<file path="src/rtl/pc_unit.sv">
// pc_unit: fetch-stage program counter with a circular return-address stack.
//
// The next PC comes from one of these sources, highest priority first:
//   Redirect > Stall (hold) > Ret (pop) > Call (push) > Branch > sequential
//
// Parameters:
//   WIDTH      PC and target width in bits
//   RESET_PC   value loaded into PC on reset
//   INC        sequential increment in bytes
//   RAS_DEPTH  RAS entries; must be a power of two, at least 2
//
// Ports:
//   clk             clock; all state updates on the rising edge
//   rst             asynchronous active-low reset
//   Stall           hold PC and RAS unless Redirect is asserted
//   Redirect        load RedirectTarget; overrides everything else
//   RedirectTarget  redirect target
//   Branch          taken branch to BranchTarget
//   Call            jump to BranchTarget and push PCPlus
//   Ret             pop the RAS and jump to the popped address
//   BranchTarget    target for Branch and Call
//   PC              registered fetch PC
//   PCPlus          PC + INC, combinational, wraps modulo 2^WIDTH
//   RasEmpty        RAS count is zero
//   RasOverflow     one-cycle pulse: a push overwrote the oldest entry
//   RasUnderflow    one-cycle pulse: a Ret was taken with the RAS empty
module pc_unit #(
  parameter int unsigned       WIDTH     = 32,
  parameter logic [WIDTH-1:0]  RESET_PC  = '0,
  parameter int unsigned       INC       = 4,
  parameter int unsigned       RAS_DEPTH = 8
) (
  input  logic             clk,
  input  logic             rst,
  input  logic             Stall,
  input  logic             Redirect,
  input  logic [WIDTH-1:0] RedirectTarget,
  input  logic             Branch,
  input  logic             Call,
  input  logic             Ret,
  input  logic [WIDTH-1:0] BranchTarget,
  output logic [WIDTH-1:0] PC,
  output logic [WIDTH-1:0] PCPlus,
  output logic             RasEmpty,
  output logic             RasOverflow,
  output logic             RasUnderflow
);

  localparam int unsigned PW = $clog2(RAS_DEPTH);
  localparam logic [WIDTH-1:0] IncW = WIDTH'(INC);
  localparam logic [PW:0] CntFull = (PW + 1)'(RAS_DEPTH);

  logic [WIDTH-1:0] pc_q, pc_d;
  logic [PW-1:0]    ptr_q, ptr_d;
  logic [PW:0]      cnt_q, cnt_d;
  logic             ovf_q, ovf_d;
  logic             unf_q, unf_d;
  logic             push;

  // Return-address storage; contents are not reset.
  logic [WIDTH-1:0] ras_q [RAS_DEPTH];

  assign PCPlus       = pc_q + IncW;
  assign PC           = pc_q;
  assign RasEmpty     = (cnt_q == '0);
  assign RasOverflow  = ovf_q;
  assign RasUnderflow = unf_q;

  always_comb begin
    pc_d  = pc_q;
    ptr_d = ptr_q;
    cnt_d = cnt_q;
    ovf_d = 1'b0;
    unf_d = 1'b0;
    push  = 1'b0;
    if (Redirect) begin
      pc_d = RedirectTarget;
    end else if (Stall) begin
      pc_d = pc_q;
    end else if (Ret) begin
      // Ret beats Call: a simultaneous Call is dropped without a push.
      if (cnt_q != '0) begin
        pc_d  = ras_q[ptr_q];
        ptr_d = ptr_q - PW'(1);
        cnt_d = cnt_q - (PW + 1)'(1);
      end else begin
        pc_d  = PCPlus;
        unf_d = 1'b1;
      end
    end else if (Call) begin
      pc_d  = BranchTarget;
      push  = 1'b1;
      ptr_d = ptr_q + PW'(1);
      // When full the new entry lands on the oldest slot; count stays saturated.
      if (cnt_q == CntFull) begin
        ovf_d = 1'b1;
      end else begin
        cnt_d = cnt_q + (PW + 1)'(1);
      end
    end else if (Branch) begin
      pc_d = BranchTarget;
    end else begin
      pc_d = PCPlus;
    end
  end

  always_ff @(posedge clk or negedge rst) begin
    if (!rst) begin
      pc_q  <= RESET_PC;
      ptr_q <= '0;
      cnt_q <= '0;
      ovf_q <= 1'b0;
      unf_q <= 1'b0;
    end else begin
      pc_q  <= pc_d;
      ptr_q <= ptr_d;
      cnt_q <= cnt_d;
      ovf_q <= ovf_d;
      unf_q <= unf_d;
    end
  end

  // Written at the incremented pointer so a following pop reads it back.
  always_ff @(posedge clk) begin
    if (push) begin
      ras_q[ptr_d] <= PCPlus;
    end
  end

endmodule

</file>
<file path="config.mk">
export PLATFORM = asap7
export DESIGN_NAME = pc_unit
export DESIGN_NICKNAME = d
export VERILOG_FILES = /design/src/rtl/pc_unit.sv
export SDC_FILE = /design/constraint.sdc
export NUM_CORES = 1
export LEC_CHECK = 0
export ABC_AREA = 1
export CAP_MARGIN = 10
export CORE_MARGIN = 1
export CORE_UTILIZATION = 46
export CORNER = BC
export DETAILED_ROUTE_END_ITERATION = 6
export DONT_BUFFER_PORTS = 1
export GPL_TIMING_DRIVEN = 0
export PLACE_DENSITY = 0.64
export SLEW_MARGIN = 20
export SYNTH_ARGS = -nofsm -noshare
export SYNTH_HDL_FRONTEND = slang
export SYNTH_SLANG_ARGS = --single-unit
</file>
<file path="constraint.sdc">
# times in ps, capacitances in fF
create_clock -name clk -period 243 [get_ports clk]
set_clock_uncertainty 15 [all_clocks]
set_input_delay 48.6 -clock clk [delete_from_list [all_inputs] [get_ports clk]]
set_output_delay 48.6 -clock clk [all_outputs]
set_load 10 [all_outputs]
</file>
-- Word-level counts from Yosys, hierarchy flattened
Memory sizes are Yosys's and may differ from the RTL's.
Cells that the tools add are included.
- flip-flop bits (word level): 41
- memory bits (writable): 256
- input bits: 71
- output and inout port bits: 67
- word-level logic and storage cells: 51
- memories: 1
- add/sub/neg operators: 5
- equal/unequal tests: 4
- muxes and demuxes: 30
- bitwise gates (word level): 2
- reduce and logical (&&, ||, !) cells: 4
- memory list (name ; depth ; width ; rd ports ; clocked after memory_dff ; write ports ; RTL line ; source):
    ras_q ; 8 ; 32 ; 1 ; 0 ; 1 ; 61 ; logic [WIDTH-1:0] ras_q [RAS_DEPTH];
- operator list (operator ; number):
    32-bit 2-to-1 mux ; 6
    32-bit by 3-bit adder with 32-bit output, second input constant ; 1
    4-bit 2-to-1 mux ; 4
    1-bit 2-to-1 mux ; 15
    3-bit 2-to-1 mux ; 5
    5-bit AND reduction ; 1
    4-bit by 1-bit adder with 4-bit output, second input constant ; 1
    4-bit == test, second input constant ; 1
    4-bit logical NOT ; 1
    2-bit by 1-bit != test with 1-bit output, second input constant ; 2
    4-bit nonzero test ; 1
    4-bit by 1-bit subtractor with 4-bit output, second input constant ; 1
    3-bit by 1-bit adder with 3-bit output, second input constant ; 1
    3-bit by 1-bit subtractor with 3-bit output, second input constant ; 1
    2-bit != test, second input constant ; 1
    1-bit NOT ; 2
    2-bit nonzero test ; 1

-- Logic depth before layout (Yosys ltp)
Gate-level depths: netlist (run 1).
- word-level depth: 6
- mapped depth: 13
- depth with buffers taken out: 10

-- Least setup slack after synthesis (run 1)
OpenSTA, ideal clock, no wires.
- path kind: register to register
- from: register pc_q[2], in the netlist PC[2]
- to: memory ras_q[2][27]
- setup time: 11.4 ps
- data arrival time: 305.3 ps
- path slack: -88.7 ps
- stages on the path, launching flop included: 11
- buffers on the path: 1
- cell sequence: DFFASRHQNx1 > BUFx3 > NOR2x2 > NAND2x1 > NOR2x2 > NAND2x1 > INVx1 > AOI21x1 > NOR2x1 > INVx1 > OAI21x1
- word-level cells in the longest chain between the ends: 1
- RTL lines (item ; RTL line ; source):
    start, declared ; 53 ; logic [WIDTH-1:0] pc_q, pc_d;
    start signal, assigned ; 115 ; pc_q <= pc_d;
    32-bit by 3-bit adder with 32-bit output ; 63 ; assign PCPlus = pc_q + IncW;
    via PCPlus[27] ; 43 ; output logic [WIDTH-1:0] PCPlus,
    end, declared ; 61 ;
The timed path passes the listed nets, and every way through them passes these cells.

-- Worst setup path in the final report (run 1)
- from: register pc_q[2], in the netlist PC[2]
- to: output PCPlus[25]
- word-level cells in the longest chain between the ends: 1
- RTL lines (item ; RTL line):
    32-bit by 3-bit adder with 32-bit output ; 63
    end, declared ; 43
Every way passes these cells.

==> run metrics, run 1 <==
status complete, but fails checks; failing checks setup timing; register area share after synthesis 0.323; r2r setup slk -68 ps; Hold Crit Class in2reg; YS warnings 1; later-pin clock latency in the skew report a little over 70 ps; CTS tree done; Synth area leader DFFHQNx1; Mapped Area ~280 um^2; syn avg cell area 0.126 um^2; min cycle time layout approximately 380 ps; H-tree depth 1; period utilization 1.56; GRT Util Overall 0.149; CP Cell Sequence BUFx6f -> NOR2x2 -> NAND2x2 -> NOR2x2 -> BUFx6f -> NAND3x2 -> XOR2x2; Worst Path Buf+Inv 2; final instance area between 300 and 400 um^2; CTS Buf Count 18; core area about 600 um^2; maximum VDD drop 13.0 mV; Tot Pwr 13.2 mW; P&R area growth vs syn 20.2%; number of global-route vias before repair 19,568; Worst-Margin Slew between 100 and 150 ps; RSZ-0062 raised after global routing true; # DRC 0; # setup viols final around 320; CP required roughly 180 ps; TritonRoute pass-1 iters 6; largest net degree at the start of global routing 35; Pleak 215 nW; Post-Synthesis Cells 2,213; Fin. Hold Viols 0; first-pass GRT wire length roughly 12,000 um; crit path kind reg2out; 1st-iter DRT viols 351; Final HPWL DP 6210 um; slowest cell on the critical path DFFASRHQNx1; Slew Viols, Final 0; Root Buffer BUFx8; Post-Place Setup Slack -97.5 ps; #FFs+latches synth roughly 300; DP Area 292 um^2; Post-DRT Antenna Nets 0; CP Depth 7; clk sinks 297; row cnt 90; Peak Freq around 2600 MHz; startpoint types flip-flop; initial cell density of the core 0.467; power per cell area around 40,000 nW/um^2; Final WS setup -135 ps; die area ~710 um^2; Slew headroom 0.581; post-synth top area share 0.268; unique cell type count in the Yosys netlist 37; fraction of layout cells with a size suffix above 1 0.283; reg2reg path depth 10; dpl cells about 2,400; I/O pin count 138; Remaining Overflow, GRT 0; RD Place Congestion between 0.6 and 0.7; Critical Path End Type primary output; via count 22,280; max_cap viols 0; maximum root-to-sink buffer count 3; main area contributors after synthesis DFFHQNx1, OAI21x1, NAND3x1; final hold slack between 3 and 4 ps; Clk pin slew, worst setup/hold paths 15 ps; Post-Route Setup TNS -16,258 ps; Routed WL per cell approximately 3.2 um; DRT Wirelength approximately 9000 um; final non-filler cell total about 2,800; CP top delay family flip-flops; crit path DAT approximately 310 ps; Final nets approximately 2,700; Die Height ~27 um; PortBufs 0; Core Util, Final 0.561; Slowest Stage Delay on Critical Path ~75 ps; diodes inserted 0; x dimension of the die approximately 27 um; Hold Crit Depth 6; via density per instance between 7 and 8; worst-path fanout max 7
## synth_stat cells (all sizes together)
library cell	n
XNOR2	2
AO22	1
OR4	1
AOI221	1
BUF	166
AO21	113
OAI22	1
FA	1
DFFASRHQN	41
AOI21	62
NAND3	146
AO32	1
AOI22	41
OAI21	500
NAND2	254
NOR2	140
AND3	9
AND2	22
TIEHI	1
AO221	3
INV	354
DFFHQN	256
XOR2	24
OA21	65
NOR3	4
AOI211	4
## registers in the layout, indices dropped and copies added (netlist names)
register,flops
RasOverflow,1
PC,32
RasUnderflow,1
ptr_q,3
cnt_q,4
ras_q,256
## worst reg2reg max path, stage delays in order (launching register included)
cell	delay [ps]
DFFASRHQNx1	75
BUFx6f	24
NOR2x2	12
NAND2x2	17
NOR2x2	24
BUFx3	23
NAND2x2	11
XOR2x2	55
AND2x4	23
OAI21x1	8
NAND2x1	12
## path summary, 6_finish.rpt
kind | startpoint | end
max | PC[2] | PCPlus[25]
min | BranchTarget[12] | PC[12]
max reg2reg | PC[2] | PC[13]
min reg2reg | ras_q[6][4] | ras_q[6][4]
max in group asynchronous | rst | PC[3]
min in group asynchronous | rst | PC[8]
## where the power goes
part	internal, mW	switching (mW)
Sequential	3.15	0.440
Clock	0.815	0.718
Combinational	3.24	4.80
## routing by layer
layer,vias to the layer above,wire (um),GRT usage
M1,7862,-,-
M2,12459,3040,0.327
M3,1710,4480,0.317
M4,247,1110,0.0461
M5,2,319,0.0291
M6,0,1,0
M7,-,0,0
## cell usage in the layout, fill, tap and decap left out, types with 62 or more instances in the layout
| cell type | Yosys | layout |
|---|---|---|
| BUFx3 | 17 | 76 |
| NOR2x1 | 130 | 119 |
| AO21x1 | 113 | 112 |
| BUFx12f | 12 | 62 |
| OA21x2 | 65 | 65 |
| INVx1 | 348 | 305 |
| BUFx2 | 102 | 288 |
| AOI21x1 | 62 | 62 |
| OAI21x1 | 500 | 500 |
| DFFHQNx1 | 256 | 256 |
| NAND2x1 | 252 | 239 |
| NAND3x1 | 146 | 133 |
## area by class of cell
class | count | area [um^2]
Tap cell | 180 | 5.25
Fill cell | 3057 | 262
Buffer | 161 | 20.4
Clock inverter | 5 | 0.437
Clock buffer | 26 | 6.98
Timing Repair Buffer | 334 | 33.5
Inverter | 354 | 17.2
Tie cell | 41 | 1.79
Sequential cell | 297 | 90.2
Multi-Input combinational cell | 1395 | 160
## logic make-up (layout without fill, tap and decap cells)
| group | after synthesis | after routing | synth area share |
|---|---|---|---|
| AOI/OAI and AO/OA | 792 | 792 | 0.322 |
| xor gates and xnor gates | 26 | 26 | 0.0150 |
| adders and majority gates | 1 | 1 | 0.000732 |
| buffers and inverters | 520 | 880 | 0.116 |
| DFF | 297 | 297 | 0.323 |
| other | 1 | 41 | 0.000157 |
| and+or+nand+nor | 576 | 576 | 0.222 |
## timing repair
action / 4_1_cts / 5_1_grt
setup buffers: 85 / 38
cloned: 22 / 4
hold buffers: 197 / 1
endpoints found under the hold margin: 77 / 1
setup endpoints to repair: 323 / 323
pin swaps: 219 / 101
resized for setup: 146 / 80
Power figures use the tool's default switching activity.
==> run 2: changes to the inputs <==
- PLACE_DENSITY: 0.64 -> 0.61
- clock period: 243 -> 480 ps (I/O delays scaled with it)
==> run 2 against run 1 <==
Against the previous run: the run now ends clean; combinational power down 58%; wire length down 7.0%; critical path depth rose by 1; critical path type unchanged; largest power group unchanged.
==> run metrics, run 2 (synthesized netlist as in run 1, its figures left out) <==
status finished clean; final instance area slightly below 300 um^2; Root Buffer BUFx8; Slowest Stage Delay on Critical Path roughly 73 ps; CTS tree done; min cycle time layout ~460 ps; largest net degree at the start of global routing 42; I/O pin count 138; multi-input logic area 156 um^2; PortBufs 0; Remaining Overflow, GRT 0; Net Sw Frac 0.471; number of global-route vias before repair 17,792; H-tree depth 1; startpoint types flip-flop; Final nets around 2,300; x dimension of the die ~27 um; FILL cells between 3,000 and 4,000; commonest non-fill, non-tap cell in the layout OAI21x1; crit path kind reg2out; slowest cell on the critical path DFFASRHQNx1; power per cell area 20,300 nW/um^2; Pleak ~170 nW; Slew Viols, Final 0; initial cell density of the core 0.467; CP Cell Sequence BUFx3 -> NOR2x2 -> NAND2x2 -> NOR2x2 -> NAND2x1 -> INVx1 -> AOI21x1 -> NOR2x2; clock power share 0.132; fraction of layout cells with a size suffix above 1 0.147; crit path DAT 352 ps; later-pin clock latency in the skew report 69 ps; combinational power share 0.562; CTS Buf Count 18; GRT Util Overall 0.139; Seq pwr share 0.306; Final WS setup about 17 ps; Critical Path End Type primary output; final hold slack between 10 and 15 ps; DRT Wirelength ~8300 um; Seq. cell area approximately 90 um^2; # setup viols final 0; worst-path fanout max 8; core area between 500 and 600 um^2; diodes inserted 0; Fin. Hold Viols 0; P&R area growth vs syn 5.39%; Largest register FFs 256; cell internal pwr roughly 3.2 mW; via density per instance 8.25; Post-DRT Antenna Nets 0; CP dominant cell by count NOR2x2; Hold Crit Class in2reg; Post-Place Setup Slack between 50 and 60 ps; Slew headroom 0.496; CP required around 370 ps; 1st-iter DRT viols about 310; RD Place Congestion 0.614; Post-Route Setup TNS 0 ps; maximum VDD drop 5.27 mV; Psw around 2.8 mW; Worst-Margin Slew roughly 160 ps; M4 wire length 852 um; Die Height ~27 um; TritonRoute pass-1 iters 4; maximum root-to-sink buffer count 3; Peak Freq ~2200 MHz; Reg with most FFs ras_q; most frequent cells in the layout OAI21x1, INVx1, DFFHQNx1; period utilization 0.965; die area a little over 700 um^2; first-pass GRT wire length ~12,000 um; clk sinks 297; Routed WL per cell 3.38 um; # DRC 0; row cnt 90; Clk pin slew, worst setup/hold paths about 14 ps; DP Area 286 um^2; via count between 20,000 and 25,000; Final HPWL DP 6220 um; M3 WL 4120 um; RSZ-0062 raised after global routing false; max_cap viols 0; M2 WL around 3100 um
-- run 2: cell types whose count changed in the layout (fill, tap and decap cells not counted), moves of 23 or more --
cell,change
BUFx12f,-50
INVx3,-23
BUFx3,-57
BUFx6f,-30
BUFx2,-184
INVx1,+42
-- run 2: timing repair --
item | 4_1_cts | 5_1_grt
pin swaps | 0 | 3
resized for setup | 2 | 2
endpoints found under the setup margin | 2 | 6
setup buffers | 0 | 2
hold buffers | 1 | 0
hold endpoints to repair | 41 | 0
-- run 2: critical path, delay by kind of cell (launching register included) --
family                 cells  cell delay [ps]
and+or+nand+nor            5              121
buffers and inverters      2               52
DFF                        1               73
AOI/OAI and AO/OA          1               16
-- run 2: path summary, 6_finish.rpt --
| check | from | end | slack, ps | depth (start not counted) |
|---|---|---|---|---|
| worst max register to register | PC[2] | ras_q[6][16] | 108 | 9 |
| min in group asynchronous | rst | PC[9] | 33 | 1 |
| worst max-delay path | PC[2] | PCPlus[19] | 17 | 8 |
| max in group asynchronous | rst | PC[27] | 373 | 1 |
| worst min-delay path | RedirectTarget[19] | PC[19] | 12 | 2 |
| worst min register to register | ras_q[6][17] | ras_q[6][17] | 26 | 3 |
-- run 2: stage by stage --
| step | utilization | power, mW | std cells |
|---|---|---|---|
| after floorplan | - | 4.69 | 2253 |
| after global placement | 0.479 | 5.15 | 2433 |
| after detailed placement | 0.479 | 5.18 | 2433 |
| after CTS | 0.492 | 5.94 | 2466 |
| after global routing | 0.492 | 6.11 | 2468 |
| final | 0.492 | 5.96 | 2468 |
-- run 2: cell type report --
| cell class | instances | area share |
|---|---|---|
| Buffer | 166 | 0.0574 |
| Timing Repair Buffer | 3 | 0.000843 |
| Clock buffer | 27 | 0.0246 |
| Sequential cell | 297 | 0.307 |
| Inverter | 354 | 0.0532 |
| Tap cell | 180 | 0.0179 |
| Tie cell | 41 | 0.00610 |
| Multi-Input combinational cell | 1395 | 0.532 |
| Clock inverter | 5 | 0.00129 |
-- run 2: power by group through the flow --
stage | registers [mW] | logic, mW | clock network (mW)
4_1_cts | 1.83 | 3.33 | 0.788
5_1_grt | 1.84 | 3.46 | 0.814
2_1_floorplan | 1.83 | 2.86 | 0
6_report | 1.82 | 3.35 | 0.787
3_5_place_dp | 1.86 | 3.32 | 0
3_3_place_gp | 1.85 | 3.30 | 0
-- run 2: metal layers --
metal / GRT usage / vias to the layer above / share of wire
M1: - / 7221 / -
M7: 0 / - / 0
M6: 0 / 0 / 0
M4: 0.0350 / 188 / 0.10
M3: 0.293 / 1331 / 0.49
M5: 0.0303 / 0 / 0.034
M2: 0.317 / 11633 / 0.37
